==> config.mk <==
export PLATFORM = ihp-sg13g2
export DESIGN_NAME = uart_stream_scheduler
export DESIGN_NICKNAME = d
export VERILOG_FILES = /design/src/rtl/uart_stream_scheduler.sv
export SDC_FILE = /design/constraint.sdc
export NUM_CORES = 1
export LEC_CHECK = 0
export ABC_AREA = 0
export BUFFER_PORTS_ARGS = -buffer_cell sg13g2_buf_2
export CORE_MARGIN = 35
export CORE_UTILIZATION = 45
export CTS_CLUSTER_DIAMETER = 150
export DETAILED_ROUTE_END_ITERATION = 8
export PLACE_DENSITY_LB_ADDON = 0.3
export SETUP_SLACK_MARGIN = 0.5
export SLEW_MARGIN = 20
export SYNTH_ARGS = -nofsm -noshare
export SYNTH_HDL_FRONTEND = slang
export SYNTH_SLANG_ARGS = --single-unit
==> constraint.sdc <==
create_clock -name clk -period 1.6 [get_ports clk]
set_clock_uncertainty 0.15 [all_clocks]
set_input_delay 0.32 -clock clk [delete_from_list [all_inputs] [get_ports clk]]
set_output_delay 0.32 -clock clk [all_outputs]
set_load 0.03 [all_outputs]
==> src/rtl/uart_stream_scheduler.sv <==
// Shares the FPGA->PC UART put channel among N clients (round-robin) and drains the PC->FPGA get channel into a valid/ready register.
// Latency: grant/put one cycle after a request is sampled in T_IDLE; rx_valid one cycle after rtr is sampled low in R_IDLE.
// Backpressure: no put while rts=1 or put_ack=1; no get while rx_data holds an unconsumed byte that is not being taken this cycle.
module uart_stream_scheduler #(
    parameter int N = 4
) (
    input  logic           clk,
    input  logic           reset,
    input  logic           rts,
    input  logic           rtr,
    input  logic [7:0]     byte_out,
    output logic           get,
    input  logic           get_ack,
    output logic [7:0]     byte_in,
    output logic           put,
    input  logic           put_ack,
    input  logic [N-1:0]   tx_req,
    input  logic [8*N-1:0] tx_data,
    output logic [N-1:0]   tx_grant,
    output logic [7:0]     rx_data,
    output logic           rx_valid,
    input  logic           rx_ready
);

    localparam int IW = (N > 1) ? $clog2(N) : 1;

    typedef enum logic [1:0] {T_IDLE, T_PUT, T_DROP} tx_state_t;
    typedef enum logic [1:0] {R_IDLE, R_GET, R_DROP} rx_state_t;

    tx_state_t       tx_state, tx_next;
    rx_state_t       rx_state, rx_next;
    logic [IW-1:0]   last;
    logic [IW-1:0]   winner;
    logic            win_vld;
    logic            tx_start;
    logic            rx_start;

    // Round-robin search: first requester after 'last'; scanning backwards lets the nearest one win.
    always_comb begin
        winner  = last;
        win_vld = 1'b0;
        for (int i = N; i >= 1; i--) begin
            if (tx_req[(int'(last) + i) % N]) begin
                winner  = IW'((int'(last) + i) % N);
                win_vld = 1'b1;
            end
        end
    end

    // A stale ack (e.g. left over across a reset) blocks the start of a new handshake.
    assign tx_start = (tx_state == T_IDLE) && win_vld && !rts && !put_ack;
    assign rx_start = (rx_state == R_IDLE) && !rtr && !get_ack && (!rx_valid || rx_ready);

    // State registers for both handshake FSMs.
    always_ff @(posedge clk) begin
        if (reset) begin
            tx_state <= T_IDLE;
            rx_state <= R_IDLE;
        end else begin
            tx_state <= tx_next;
            rx_state <= rx_next;
        end
    end

    // TX next state: four-phase put/put_ack sequence.
    always_comb begin
        tx_next = tx_state;
        case (tx_state)
            T_IDLE:  if (tx_start) tx_next = T_PUT;
            T_PUT:   if (put_ack)  tx_next = T_DROP;
            T_DROP:  if (!put_ack) tx_next = T_IDLE;
            default: tx_next = T_IDLE;
        endcase
    end

    // RX next state: four-phase get/get_ack sequence.
    always_comb begin
        rx_next = rx_state;
        case (rx_state)
            R_IDLE:  if (rx_start) rx_next = R_GET;
            R_GET:   if (get_ack)  rx_next = R_DROP;
            R_DROP:  if (!get_ack) rx_next = R_IDLE;
            default: rx_next = R_IDLE;
        endcase
    end

    // Handshake requests are pure state decodes, so they drop on the reset edge.
    always_comb begin
        put = (tx_state == T_PUT);
        get = (rx_state == R_GET);
    end

    // Datapath: grant pulse, byte capture toward the UART, pointer update, and the rx holding register.
    always_ff @(posedge clk) begin
        if (reset) begin
            byte_in  <= 8'h00;
            tx_grant <= '0;
            last     <= IW'(N - 1);
            rx_data  <= 8'h00;
            rx_valid <= 1'b0;
        end else begin
            tx_grant <= '0;
            if (tx_start) begin
                byte_in  <= tx_data[winner*8 +: 8];
                tx_grant <= {{(N-1){1'b0}}, 1'b1} << winner;
                last     <= winner;
            end
            if (rx_start) begin
                rx_data  <= byte_out;
                rx_valid <= 1'b1;
            end else if (rx_valid && rx_ready) begin
                rx_valid <= 1'b0;
            end
        end
    end

endmodule

==> ihp-sg13g2_excerpts/config.mk <==
# Some lines of ihp-sg13g2/config.mk
# A value set with ?= is a default, which the design's own settings replace.
export DONT_USE_CELLS += \
sg13g2_lgcp_1 \
sg13g2_sighold \
sg13g2_slgcp_1 \
sg13g2_dfrbp_2
export IO_PLACER_V ?= Metal2
export IO_PLACER_H ?= Metal3
export MIN_ROUTING_LAYER    ?= Metal2
export MAX_ROUTING_LAYER    ?= Metal5
==> ihp-sg13g2_excerpts/tech.lef <==
# Some lines of ihp-sg13g2/lef/sg13g2_tech.lef
LAYER Metal2
  TYPE ROUTING ;
  DIRECTION VERTICAL ;
  PITCH 0.48 ;
  WIDTH 0.20 ;
END Metal2
LAYER Metal3
  TYPE ROUTING ;
  DIRECTION HORIZONTAL ;
  PITCH 0.42 ;
  WIDTH 0.20 ;
END Metal3
LAYER Metal4
  TYPE ROUTING ;
  DIRECTION VERTICAL ;
  PITCH 0.48 ;
  WIDTH 0.20 ;
END Metal4
LAYER Metal5
  TYPE ROUTING ;
  DIRECTION HORIZONTAL ;
  PITCH 0.42 ;
  WIDTH 0.20 ;
END Metal5
# Some lines of ihp-sg13g2/lef/sg13g2_stdcell.lef
SITE CoreSite
  CLASS CORE ;
  SIZE 0.48 BY 3.78 ;
END CoreSite
==> ihp-sg13g2_excerpts/setRC.tcl <==
# Some lines of ihp-sg13g2/setRC.tcl
# kohm/um and pF/um, for estimates until the routed wires are extracted.
set_layer_rc -layer Metal2 -resistance 2.53519E-03 -capacitance 1.69121E-04
set_layer_rc -layer Metal3 -resistance 1.54329E-03 -capacitance 1.82832E-04
set_layer_rc -layer Metal4 -resistance 6.31424E-04 -capacitance 1.66454E-04
set_layer_rc -layer Metal5 -resistance 6.84051E-04 -capacitance 8.57431E-05
set_wire_rc -signal -resistance 2.07259E-03 -capacitance 1.73072E-04
set_wire_rc -clock -resistance 2.48603E-03 -capacitance 1.44812E-04
==> ihp-sg13g2_excerpts/cells.lib <==
/* Excerpt of the cell library that the flow read, with its values unchanged. Cells: for some kinds
   of gate, the type with the most instances after synthesis of the first run. It also covers part
   of the worst setup path after synthesis of the first run. Delay tables are given for some arcs of
   that path. Of an arc's conditions, only those that set its delay on the path are kept. Everything
   else is left out. */
/* ihp-sg13g2/lib/sg13g2_stdcell_typ_1p20V_25C.lib */
library (sg13g2_stdcell_typ_1p20V_25C) {
  delay_model : table_lookup;
  capacitive_load_unit (1,pf);
  leakage_power_unit : "1pW";
  time_unit : "1ns";
  voltage_unit : "1V";
  nom_temperature : 25;
  nom_voltage : 1.2;
  operating_conditions (sg13g2_stdcell_typ_1p20V_25C) {
    process : 1;
    temperature : 25;
    voltage : 1.2;
  }
  lu_table_template (TIMING_DELAY_7x7ds1) {
    variable_1 : input_net_transition;
    variable_2 : total_output_net_capacitance;
  }
  cell (sg13g2_a221oi_1) {
    area : 14.5152;
    pin (Y) {
      direction : "output";
      function : "!((A1*A2)+(B1*B2)+C1)";
      timing () {
        related_pin : "B1";
        timing_sense : negative_unate;
        timing_type : combinational;
        when : "(A1 * !A2 * B2 * !C1)";
        cell_rise (TIMING_DELAY_7x7ds1) {
          index_1 ("0.0186, 0.0966, 0.174, 0.3294, 0.6408, 1.263, 2.5074");
          index_2 ("0.001, 0.0234, 0.039, 0.0648, 0.108, 0.18, 0.3");
          values ( \
            "0.0954356, 0.296232, 0.433787, 0.660945, 1.04095, 1.67418, 2.72955", \
            "0.122105, 0.32595, 0.464102, 0.691878, 1.0722, 1.70558, 2.76193", \
            "0.141586, 0.351917, 0.490416, 0.718543, 1.0994, 1.73289, 2.78956", \
            "0.169938, 0.40228, 0.54362, 0.772564, 1.15366, 1.78748, 2.84372", \
            "0.207464, 0.48954, 0.64349, 0.881386, 1.26593, 1.90095, 2.95675", \
            "0.254606, 0.618826, 0.801697, 1.06937, 1.4767, 2.12261, 3.17955", \
            "0.323366, 0.80188, 1.03714, 1.36095, 1.83484, 2.5348, 3.6255" \
          );
        }
      }
    }
    pin (A1) {
      direction : "input";
      capacitance : 0.00296655;
      rise_capacitance : 0.00294125;
      fall_capacitance : 0.00299185;
    }
    pin (A2) {
      direction : "input";
      capacitance : 0.00300247;
      rise_capacitance : 0.00305076;
      fall_capacitance : 0.00295419;
    }
    pin (B1) {
      direction : "input";
      capacitance : 0.00292453;
      rise_capacitance : 0.00291621;
      fall_capacitance : 0.00293285;
    }
    pin (B2) {
      direction : "input";
      capacitance : 0.00302059;
      rise_capacitance : 0.00308525;
      fall_capacitance : 0.00295594;
    }
    pin (C1) {
      direction : "input";
      capacitance : 0.0028559;
      rise_capacitance : 0.00293337;
      fall_capacitance : 0.00277843;
    }
  }
  cell (sg13g2_buf_2) {
    area : 9.072;
    pin (X) {
      direction : "output";
      function : "A";
      timing () {
        related_pin : "A";
        timing_sense : positive_unate;
        timing_type : combinational;
        cell_rise (TIMING_DELAY_7x7ds1) {
          index_1 ("0.0186, 0.0966, 0.174, 0.3294, 0.6408, 1.263, 2.5074");
          index_2 ("0.001, 0.0468, 0.078, 0.1296, 0.216, 0.36, 0.6");
          values ( \
            "0.0560683, 0.126202, 0.169967, 0.241918, 0.362315, 0.562233, 0.895548", \
            "0.0935084, 0.164723, 0.20844, 0.280341, 0.400506, 0.601202, 0.934418", \
            "0.117733, 0.190429, 0.234213, 0.306203, 0.42641, 0.626761, 0.960431", \
            "0.152792, 0.229717, 0.272788, 0.344359, 0.46425, 0.664215, 0.997503", \
            "0.200937, 0.287749, 0.330368, 0.401223, 0.520785, 0.719891, 1.05289", \
            "0.26609, 0.368462, 0.411913, 0.48229, 0.601108, 0.800279, 1.13212", \
            "0.354724, 0.48041, 0.528316, 0.600564, 0.719995, 0.917843, 1.24889" \
          );
        }
      }
    }
    pin (A) {
      direction : "input";
      capacitance : 0.00261926;
      rise_capacitance : 0.002663;
      fall_capacitance : 0.00257552;
    }
  }
  cell (sg13g2_dfrbpq_1) {
    area : 48.9888;
    cell_leakage_power : 510.516;
    pin (Q) {
      direction : "output";
      function : "IQ";
    }
    pin (CLK) {
      direction : "input";
      capacitance : 0.00276968;
      rise_capacitance : 0.00296935;
      fall_capacitance : 0.00253673;
    }
    pin (D) {
      direction : "input";
      capacitance : 0.00141962;
      rise_capacitance : 0.00140953;
      fall_capacitance : 0.00142972;
    }
    pin (RESET_B) {
      direction : "input";
      capacitance : 0.00508666;
      rise_capacitance : 0.00509659;
      fall_capacitance : 0.00507838;
    }
    ff (IQ,IQN) {
      clear : "RESET_B'";
      clocked_on : "CLK";
      next_state : "D";
    }
  }
  cell (sg13g2_mux2_1) {
    area : 18.144;
    cell_leakage_power : 246.339;
    pin (X) {
      direction : "output";
      function : "(!S*A0)+(S*A1)";
    }
    pin (A0) {
      direction : "input";
      capacitance : 0.00278055;
      rise_capacitance : 0.00282301;
      fall_capacitance : 0.00273808;
    }
    pin (A1) {
      direction : "input";
      capacitance : 0.00288461;
      rise_capacitance : 0.0029269;
      fall_capacitance : 0.00284232;
    }
    pin (S) {
      direction : "input";
      capacitance : 0.00505031;
      rise_capacitance : 0.00509659;
      fall_capacitance : 0.00500403;
    }
  }
  cell (sg13g2_nand2_1) {
    area : 7.2576;
    cell_leakage_power : 81.2456;
    pin (Y) {
      direction : "output";
      function : "!(A*B)";
      timing () {
        related_pin : "B";
        timing_sense : negative_unate;
        timing_type : combinational;
        cell_fall (TIMING_DELAY_7x7ds1) {
          index_1 ("0.0186, 0.0966, 0.174, 0.3294, 0.6408, 1.263, 2.5074");
          index_2 ("0.001, 0.0234, 0.039, 0.0648, 0.108, 0.18, 0.3");
          values ( \
            "0.0350609, 0.128175, 0.191859, 0.297118, 0.473446, 0.766725, 1.25585", \
            "0.0596944, 0.16506, 0.229528, 0.335047, 0.5114, 0.805367, 1.2942", \
            "0.0739712, 0.196359, 0.264002, 0.370969, 0.547623, 0.84148, 1.33094", \
            "0.0923331, 0.247586, 0.323694, 0.43819, 0.618674, 0.913244, 1.40263", \
            "0.116725, 0.327295, 0.421046, 0.55329, 0.750662, 1.05624, 1.54838", \
            "0.151386, 0.445147, 0.56843, 0.735453, 0.970356, 1.31214, 1.83084", \
            "0.202186, 0.606791, 0.781096, 1.00635, 1.30755, 1.72415, 2.31785" \
          );
        }
      }
    }
    pin (A) {
      direction : "input";
      capacitance : 0.00288593;
      rise_capacitance : 0.00292764;
      fall_capacitance : 0.00284422;
    }
    pin (B) {
      direction : "input";
      capacitance : 0.00297812;
      rise_capacitance : 0.00309603;
      fall_capacitance : 0.0028602;
    }
  }
  cell (sg13g2_nor2b_1) {
    area : 9.072;
    cell_leakage_power : 130.258;
    pin (Y) {
      direction : "output";
      function : "!(A+!B_N)";
    }
    pin (A) {
      direction : "input";
      capacitance : 0.00292348;
      rise_capacitance : 0.00299738;
      fall_capacitance : 0.00284958;
    }
    pin (B_N) {
      direction : "input";
      capacitance : 0.00226593;
      rise_capacitance : 0.00229613;
      fall_capacitance : 0.00223574;
    }
  }
}
### After elaboration in Yosys (flattened, before gate mapping)

Cells that the tools add are included.
Widths: inputs -> output; s select.

* register bits: 27
* input port bits: 51
* output and inout bits: 23
* word-level logic and storage cells: 85

* $add $sub $neg: 4
* $lt $le $gt $ge: 4
* equal/unequal tests: 10
* shift operators: 2
* muxes and demuxes: 30
* bitwise operators: 5
* reduce and logical (&&, ||, !) cells: 23

Operator list (number)
* $shiftx 32x6->8: 1
* $mux 2: 10
* $lt 3x4->1 const B: 4
* $mux 1: 14
* $pmux 2 s3: 2
* $reduce_or 2->1: 5
* $bmux 1 s2: 4
* $ne 2x2->1 const B: 4
* $logic_and 1x1->1: 7
* $reduce_and 3->1: 2
* $logic_not 1->1: 5
* $add 2x1->2 const B: 2
* $add 2x2->2 const B: 2
* $and 1x1->1 const A: 4
* $eq 2x1->1 const B: 2
* $eq 2x2->1 const B: 2
* $logic_not 2->1: 2
* $ne 2x1->1 const B: 2
* $shl 1x2->4 const A: 1
* $reduce_bool 2->1: 1
* $logic_or 1x1->1: 1
* $not 1->1: 1

### Logic depth before layout (Yosys ltp)

Gate-level depths: netlist of the first run.

* depth in word-level cells: 15
* depth in mapped cells: 7

### Least setup slack after synthesis of the first run

No wires, ideal clock.

* path kind: input-to-reg
* from: input tx_req[1]
* to: register byte_in[3]
* library setup time: 121 ps
* arrival time: 1059 ps
* data required time: 1329 ps
* setup slack: 270 ps
* stages: 6
* path buffers: 1
* cells stage by stage: mux2_1 a221oi_1 buf_2 mux2_1 a22oi_1 nand2_1

* longest elaborated chain between the ends: 10

Ends and longest elaborated chain
* start: declaration: line 17 `input logic [N-1:0] tx_req,`
* parallel branches: the longest is 10 deep, another holds $shiftx 32x6->8
* end signal: assignment: line 104 `byte_in <= tx_data[winner*8 +: 8];`
* end: declaration: line 14 `output logic [7:0] byte_in,`

Parallel ways; which one is timed is not known. The select of a mux whose other input is x is not followed.
A chain may end at the register's enable or synchronous reset.

### Final worst setup path of the first run

* from: register last[1]
* to: register byte_in[7]

* longest elaborated chain between the ends: 11

Ends and longest elaborated chain
* start: declaration: line 32 `logic [IW-1:0] last;`
* start signal: assignment: line 98 `last <= IW'(N - 1);`
* start signal: assignment: line 106 `last <= winner;`
* parallel branches: the longest is 11 deep, another holds $add 2x1->2

Parallel ways; which one is timed is not known. The select of a mux whose other input is x is not followed.

### The excerpt's cells in the synthesized netlist of the first run

Instances and area
* dfrbpq_1: number 27, area of all instances 1322.7 um^2
* mux2_1: number 25, area of all instances 453.6 um^2
* nand2_1: number 19, area of all instances 137.9 um^2
* nor2b_1: number 14, area of all instances 127.0 um^2
* buf_2: number 3, area of all instances 27.2 um^2
* a221oi_1: number 1, area of all instances 14.5 um^2
* types not in the excerpt (18): number 49, area of all instances 487.7 um^2
* total: number 138, area of all instances 2570.7 um^2

### Slew, load and delay along the worst setup path after synthesis of the first run

No wires, ideal clock.

* path kind: input-to-reg
* input arrival: 0.3200 ns

Arc by arc
* mux2_1: timing arc A0 to X, edge in and out fall to fall, input transition 0.0000 ns, fanout 1, output load 0.0029 pF, cell delay 0.0960 ns
* a221oi_1: timing arc B1 to Y, edge in and out fall to rise, input transition 0.0346 ns, fanout 2, output load 0.0053 pF, cell delay 0.1398 ns
* buf_2: timing arc A to X, edge in and out rise to rise, input transition 0.1361 ns, fanout 10, output load 0.0510 pF, cell delay 0.1837 ns
* mux2_1: timing arc S to X, edge in and out rise to fall, input transition 0.1134 ns, fanout 1, output load 0.0030 pF, cell delay 0.1826 ns
* a22oi_1: timing arc A2 to Y, edge in and out fall to rise, input transition 0.0349 ns, fanout 1, output load 0.0031 pF, cell delay 0.0800 ns
* nand2_1: timing arc B to Y, edge in and out rise to fall, input transition 0.0808 ns, fanout 1, output load 0.0014 pF, cell delay 0.0567 ns

* arrival time: 1.0588 ns
* data required time: 1.3293 ns
* setup slack: 0.2704 ns

==> results of run 1 <==
-- critical path, cell delays in order (launching register included) --
cell	delay, ps
dfrbpq_2	200
mux2_1	160
a221oi_1	170
buf_8	140
buf_2	80
mux2_1	150
a22oi_1	80
nand2_1	70
-- cells by family after synthesis --
logic type             after synthesis  synth area share, %
AND/OR/NAND/NOR                     56                 19.6
flip-flops                          27                 51.5
multiplexers                        25                 17.6
AO/OA/AOI/OAI                       17                 7.26
buffers and inverters               10                 2.68
XOR/XNOR                             2                 1.13
other                                1                0.282
-- power by group --
part	total, uW	switching, uW	internal (uW)
Clock	255	138	117
Sequential	964	12.4	951
Combinational	276	123	153
Total	1490	273	1220
-- worst min path at each step --
stage	cells after the start	start	slack (ps)	end
after floorplan	1	rx_state[1]	120	rx_state[0]
after global placement	1	rx_state[1]	150	rx_state[0]
after detailed placement	1	rx_state[1]	150	rx_state[0]
after CTS	2	get_ack	110	rx_state[0]
after global routing	2	get_ack	100	rx_state[0]
final	2	get_ack	110	rx_state[0]
-- layer usage --
metal	global-route usage [%]	routed length (um)	up-vias
Metal5	0	0	-
Metal4	0	69	0
Metal3	7.98	3520	13
Metal2	9.37	3300	531
Metal1	-	-	720
-- metrics by stage --
stage                     hold slack, ps  cells
after detailed placement             154    241
after global placement               153    241
after floorplan                      123    164
final                                112    261
after global routing                 101    261
after CTS                            108    259
-- what timing repair did --
| action | in CTS | in global routing |
|---|---|---|
| resized for setup | 12 | 12 |
| gates cloned | 0 | 0 |
| pin swaps | 5 | 6 |
| hold endpoints to repair | 0 | 0 |
| setup buffers | 12 | 2 |
| setup endpoints to repair | 24 | 24 |
-- flip-flops by register name, summed over array words and instances, names as in the netlist --
register / count
tx_state: 2
last: 2
rx_data: 8
tx_grant: 4
byte_in: 8
rx_state: 2
rx_valid: 1
-- cell type report --
| cell class | count | area [um2] |
|---|---|---|
| Fill cell | 261 | 1620 |
| Sequential cell | 27 | 1330 |
| Multi-Input combinational cell | 100 | 1190 |
| Timing Repair Buffer | 96 | 973 |
| Tie cell | 27 | 196 |
| Clock buffer | 5 | 72.6 |
| Inverter | 5 | 27.2 |
| Clock inverter | 1 | 5.44 |
-- placed cells by master, fill, tap and decap left out, types with 2 or more instances in the layout --
cell,count
nand2b_1,4
inv_1,6
buf_2,76
a21oi_2,2
nor2_1,7
a22oi_1,9
nor4_2,2
nor2b_2,5
buf_8,8
dfrbpq_1,24
mux2_1,25
dfrbpq_2,3
nor3_1,3
nor2b_1,9
buf_4,6
a21oi_1,5
buf_1,11
tiehi,27
xnor2_1,2
nand2_1,19
==> impl_metrics.yaml, run 1 <==
finish:
  antenna_cells: 0
  fin_area_um2: 3790
  final_core_util_pct: 70.1
  drive_gt1_share_pct: 39.5
  nets: 313
  area.growth.synth_to_final_pct: 47.5
critical_path:
  critPathCaptureType: "flop"
  cp-start-kind: "flop"
  path_max_fanout: 5
  worstSetupPathType: "flop to flop"
  timing.rr.start: "last[1]"
  reg2reg_to: "byte_in[7]"
  endpoint: "byte_in[7]"
  rrSetupSlack_ps: 280
  reg2reg_depth: 7
  cp.required_ps: 1530
  worstPathArrival_ps: 1250
  cp-startpoint: "last[1]"
floorplanning:
  die_w_um: 146
  core-area_um2: 5410
  rows: 19
  io_pins: 74
  die_y_um: 146
  taps: 0
  start_util_pct: 47.5
  die-area_um2: 21200
synth:
  synth.distinct_cells: 24
  syn_inst: 138
  ys_warn_count: 1
  ys.flop_type: "dfrbpq_1"
  netlist_top_cells_count: "dfrbpq_1, mux2_1, nand2_1, nor2b_1, a22oi_1"
  yosysSeqAreaShare_pct: 51.5
  syn_avg_cell_area_um2: 18.6
  synth.area.top_cells: "dfrbpq_1, mux2_1, nand2_1"
  netlist_area_um2: 2570
  ys_seq_elements: 27
  yosysMostFrequentCell: "dfrbpq_1"
  synth_top_area_cell: "dfrbpq_1"
  synth_top_area_share_pct: 51.5
power:
  peakVddDrop_mv: 1.88
  power_uw: 1490
  p_per_area_nw_per_um2: 394
  p_leak_uw: 0.129
sta:
  min_period_ps: 1320
  drv_fanout: 0
  period_share_pct: 82.5
  slew_violations: 0
  slew_headroom_pct: 91.8
  final.setup.worst_slack_ps: 280
  timing.final.hold_violations: 0
  setup_viol: 0
  tns_ps: 0
  worst_pin_slew_ps: 205
  rsz0062_at_grt: "true"
  max_freq_mhz: 758
clock_network:
  ctsRootBufferMaster: "buf_4"
  clock_latency_ps: 200
  cts.htree.levels: 2
  numCtsBuffers: 5
  cts_sinks: 27
  ctsHoldBuffers: 0
  clkTransAtPathRegs_ps: 50
  cts.path.max_buffers: 2
  cts_tree: "built"
route:
  num_vias: 1264
  drtPass1Iterations: 4
  wl_mm: 6.88
  vias_per_cell: 4.84
  wire_per_inst_um: 26.4
  drtAntennaViolNets: 0
  drc: 0
  drt_iter0_drc: 63
global_route:
  first_global_vias: 1314
  grt_overflow: 0
  grt_max_degree: 9
  grt_pass1_wl_mm: 9.71
  antenna_found_initial: 0
  grt_usage_pct: 4.32
placed_design:
  port_buffers: 73
  place_congestion: 0.589
  pre_cts_ws_ps: 75.5
  placed_area_um2: 3500
  dp_hpwl_mm: 5.80
run_status:
  outcome: "finished clean"
job:
  max_cap_viol_count: 0
worst_hold_path:
  hold_path.class: "primary input to flop"
Power figures use the tool's default switching activity.
==> run 2, diff against run 1 <==
- CORE_UTILIZATION: 45 -> 43
- clock period: 1.6 -> 1.2 ns (I/O delays scaled with it)
==> impl_metrics.yaml, run 2 (same netlist as run 1, synthesis figures left out) <==
sta:
  min_period_ps: 1370
  slew_violations: 0
  setup_viol: 14
  worst_pin_slew_ps: 200
  rsz0062_at_grt: "true"
  timing.final.hold_violations: 0
  period_share_pct: 114
  drv_fanout: 0
  final.setup.worst_slack_ps: -172
  holdWs_ps: 76.8
  slew_headroom_pct: 92.0
  max_freq_mhz: 729
critical_path:
  cp-start-kind: "flop"
  timing.rr.start: "last[1]"
  cp.required_ps: 1130
  path_max_fanout: 8
  cp-startpoint: "last[1]"
  slowest_delay_ps: 200
  critPathCaptureType: "flop"
  worstPathArrival_ps: 1300
  reg2reg_to: "byte_in[3]"
  reg2reg_depth: 8
  crit_chain: "mux2_1, a221oi_1, buf_4, buf_1, buf_1, mux2_1, nand2_1, nand2_1"
  worstSetupPathType: "flop to flop"
  slowest_stage: "dfrbpq_2"
  rrSetupSlack_ps: -170
placed_design:
  place_congestion: 0.553
  pre_cts_ws_ps: -265
  dp_hpwl_mm: 6.20
  port_buffers: 73
finish:
  final_cell_mix: "buf_2, buf_1, buf_8, tiehi, mux2_1"
  final_common_cell: "buf_2"
  antenna_cells: 0
  fillers: 189
  drive_gt1_share_pct: 47.1
  nets: 348
  reg.largest.list: "byte_in x8, rx_data x8, tx_grant x4"
  area.growth.synth_to_final_pct: 80.0
global_route:
  grt_usage_pct: 4.82
  first_global_vias: 1498
  antenna_found_initial: 0
  grt_max_degree: 9
  grt_overflow: 0
  grt_pass1_wl_mm: 11.3
floorplanning:
  io_pins: 74
  die-area_um2: 21700
  taps: 0
  die_w_um: 147
  start_util_pct: 46.3
  core-area_um2: 5550
  rows: 19
  die_y_um: 147
worst_hold_path:
  min_path_cells: 3
  hold_start: "put_ack"
  hold_path.class: "primary input to flop"
  hold_end: "tx_state[1]"
clock_network:
  numCtsBuffers: 5
  cts.htree.levels: 2
  cts_sinks: 27
  cts_tree: "built"
  ctsRootBufferMaster: "buf_4"
  ctsHoldBuffers: 0
  clock_latency_ps: 190
  clkTransAtPathRegs_ps: 50
  cts.path.max_buffers: 2
route:
  wl_metal4_um: 91
  dr_wl_metal3_mm: 3.10
  drtPass1Iterations: 4
  vias_per_cell: 4.85
  wire_per_inst_um: 28.0
  drtAntennaViolNets: 0
  drc: 0
  drt_iter0_drc: 70
  num_vias: 1441
  wl_mm: 8.31
  metal2_length_mm: 5.12
job:
  max_cap_viol_count: 0
power:
  p_per_area_nw_per_um2: 467
  peakVddDrop_mv: 4.55
  p_leak_uw: 0.112
run_status:
  outcome: "finished with violations"
  violations: "setup timing"
[run 2: worst max-delay path by stage]
stage	to	slack (ps)	depth (start not counted)
after floorplan	byte_in[3]	-50	6
after global placement	byte_in[5]	-190	8
after detailed placement	byte_in[4]	-270	8
after CTS	byte_in[4]	-170	7
after global routing	byte_in[4]	-260	8
final	byte_in[3]	-170	8
[run 2: report_power, final]
group | switching (uW) | total [uW] | internal, uW
sequential | 25.2 | 1300 | 1280
combinational | 194 | 504 | 310
clock | 187 | 354 | 166
[run 2: layout make-up]
class	count	area, um2	area share [%]
timing repair buffer	131	1710	37.0
clock buffer	6	79.8	1.73
multi-input combinational	100	1250	27.1
inverter	5	27.2	0.588
clock inverter	1	5.44	0.118
tie	27	196	4.24
sequential	27	1360	29.3
[run 2: per-layer routing]
layer,GRT usage (%),part of all wire [%]
Metal3,7.11,37
Metal5,0,0
Metal2,12.8,62
Metal4,0,1.1
[run 2: stage by stage]
step	TNS, ps	utilization, %	cells	area [um2]	power [uW]
3_5_place_dp	-2690	66.3	263	3680	1660
3_3_place_gp	-1940	66.3	263	3680	1650
2_1_floorplan	-296	-	164	2800	1500
6_report	-1790	83.4	297	4630	2160
4_1_cts	-1610	79.8	289	4430	2110
5_1_grt	-3060	83.4	297	4630	2230
[run 2: worst max-delay path: cells and delay by family, from the launching register on]
family / cells / cell delay [ps]
muxes: 2 / 310
AOI/OAI and AO/OA: 1 / 180
buffers and inverters: 3 / 320
DFF: 1 / 200
and+or+nand+nor: 2 / 90
[run 2: repair_timing]
item,4_1_cts,5_1_grt
endpoints found under the setup margin,50,50
setup buffers,19,8
pin swaps,11,10
gates resized for setup,82,19
==> run 3, diff against run 2 <==
- MAX_ROUTING_LAYER: not set -> Metal4
==> impl_metrics.yaml, run 3 (same netlist as run 1, synthesis figures left out) <==
power:
  p_per_area_nw_per_um2: 467
  internal_power_uw: 1750
  pwr-share-seq_pct: 60.4
  netSwitchingFraction_pct: 18.7
  peakVddDrop_mv: 4.41
  p_leak_uw: 0.112
  power_uw: 2150
  p_clk_share_pct: 16.2
  p_sw_uw: 402
  combinationalPowerShare_pct: 23.4
finish:
  final_cell_mix: "buf_2, buf_1, buf_8, tiehi, mux2_1"
  area.growth.synth_to_final_pct: 79.4
  drive_gt1_share_pct: 46.6
  fin_area_um2: 4610
  reg.largest.list: "byte_in x8, rx_data x8, tx_grant x4"
  antenna_cells: 0
  nets: 347
  final_common_cell: "buf_2"
route:
  num_vias: 1437
  vias_per_cell: 4.85
  drtPass1Iterations: 4
  drc: 0
  wl_mm: 8.27
  wire_per_inst_um: 27.9
  drtAntennaViolNets: 0
  drt_iter0_drc: 61
clock_network:
  cts_sinks: 27
  clkTransAtPathRegs_ps: 50
  clock_latency_ps: 190
  cts_tree: "built"
  numCtsBuffers: 5
  ctsRootBufferMaster: "buf_4"
  cts.path.max_buffers: 2
  cts.htree.levels: 2
global_route:
  metal3_usage_pct: 7.11
  antenna_found_initial: 0
  top_usage_layer: "Metal2"
  grt_pass1_wl_mm: 11.4
  metal4_usage_pct: 0
  grt_max_degree: 9
  first_global_vias: 1501
  grt_use_metal2_pct: 12.8
  grt_usage_pct: 6.68
  grt_overflow: 0
floorplanning:
  die-area_um2: 21700
  die_w_um: 147
  start_util_pct: 46.3
  core-area_um2: 5550
  io_pins: 74
  rows: 19
  taps: 0
  die_y_um: 147
sta:
  setup_viol: 14
  slew_violations: 0
  max_freq_mhz: 727
  slew_headroom_pct: 91.9
  rsz0062_at_grt: "true"
  drv_fanout: 0
  final.setup.worst_slack_ps: -175
  timing.final.hold_violations: 0
  min_period_ps: 1370
  period_share_pct: 115
  worst_pin_slew_ps: 204
job:
  max_cap_viol_count: 0
run_status:
  outcome: "finished with violations"
  violations: "setup timing"
critical_path:
  slowest_stage: "dfrbpq_2"
  crit_chain: "mux2_1, a221oi_1, buf_4, buf_1, buf_1, mux2_1, nand2_1, nand2_1"
  slowest_delay_ps: 200
  path_max_fanout: 8
  path_delay_family: "buffers and inverters"
  critPathCaptureType: "flop"
  crit_cells: 8
  worstSetupPathType: "flop to flop"
  worstPathArrival_ps: 1300
  cp-start-kind: "flop"
  reg2reg_depth: 8
  worst-path-buf-inv: 3
  cp.required_ps: 1130
placed_design:
  placed_area_um2: 3680
  place_congestion: 0.688
  dp_hpwl_mm: 6.20
  port_buffers: 73
worst_hold_path:
  min_path_cells: 3
  hold_path.class: "primary input to flop"
[run 3: cell types whose count changed in the layout (fill, tap and decap cells not counted), sizes merged]
cell	change
buf	-1
[run 3: final cells by class]
| type | count | area [um2] |
|---|---|---|
| repair buffers | 130 | 1700 |
| inverters | 5 | 27.2 |
| clock inverters | 1 | 5.44 |
| clock buffers | 6 | 79.8 |
| tie cells | 27 | 196 |
| flip-flops and latches | 27 | 1360 |
| multi-input cells | 100 | 1250 |
| fillers | 196 | 938 |
[run 3: power groups by stage]
stage | clock, uW | combinational [uW] | sequential, uW
3_3_place_gp | 0 | 349 | 1300
2_1_floorplan | 0 | 165 | 1340
6_report | 349 | 504 | 1300
3_5_place_dp | 0 | 355 | 1300
4_1_cts | 354 | 458 | 1300
5_1_grt | 388 | 535 | 1300
[run 3: through the flow]
stage	setup TNS, ps	setup slack, ps	hold slack [ps]	instances	util, %
finish	-1860	-175	78.9	296	83.1
floorplan	-296	-46.4	136	164	-
CTS	-1610	-169	63.3	289	79.8
detailed placement	-2690	-265	162	263	66.3
global placement	-1940	-190	155	263	66.3
global route	-3060	-264	81.5	296	83.1
[run 3: routing by layer]
layer / vias up / wire (um)
Metal1: 793 / -
Metal4: 0 / 39
Metal5: - / 0
Metal3: 13 / 3110
Metal2: 631 / 5120
[run 3: final timing paths]
kind,from,end,slack (ps)
max,last[1],byte_in[3],-170
min reg2reg,tx_state[0],tx_state[0],180
min,put_ack,tx_state[1],80
max reg2reg,last[1],byte_in[3],-170
[run 3: repair_timing]
item                                    in CTS  in global routing
hold buffers                                 0                  0
pin swaps                                   11                 11
setup buffers                               19                  7
hold endpoints to repair                     0                  0
endpoints found under the setup margin      50                 50
gates resized for setup                     82                 17
[run 3: worst min-delay path: stages]
cell and delay, ps:
buf_2 70, inv_1 40, nor3_2 40
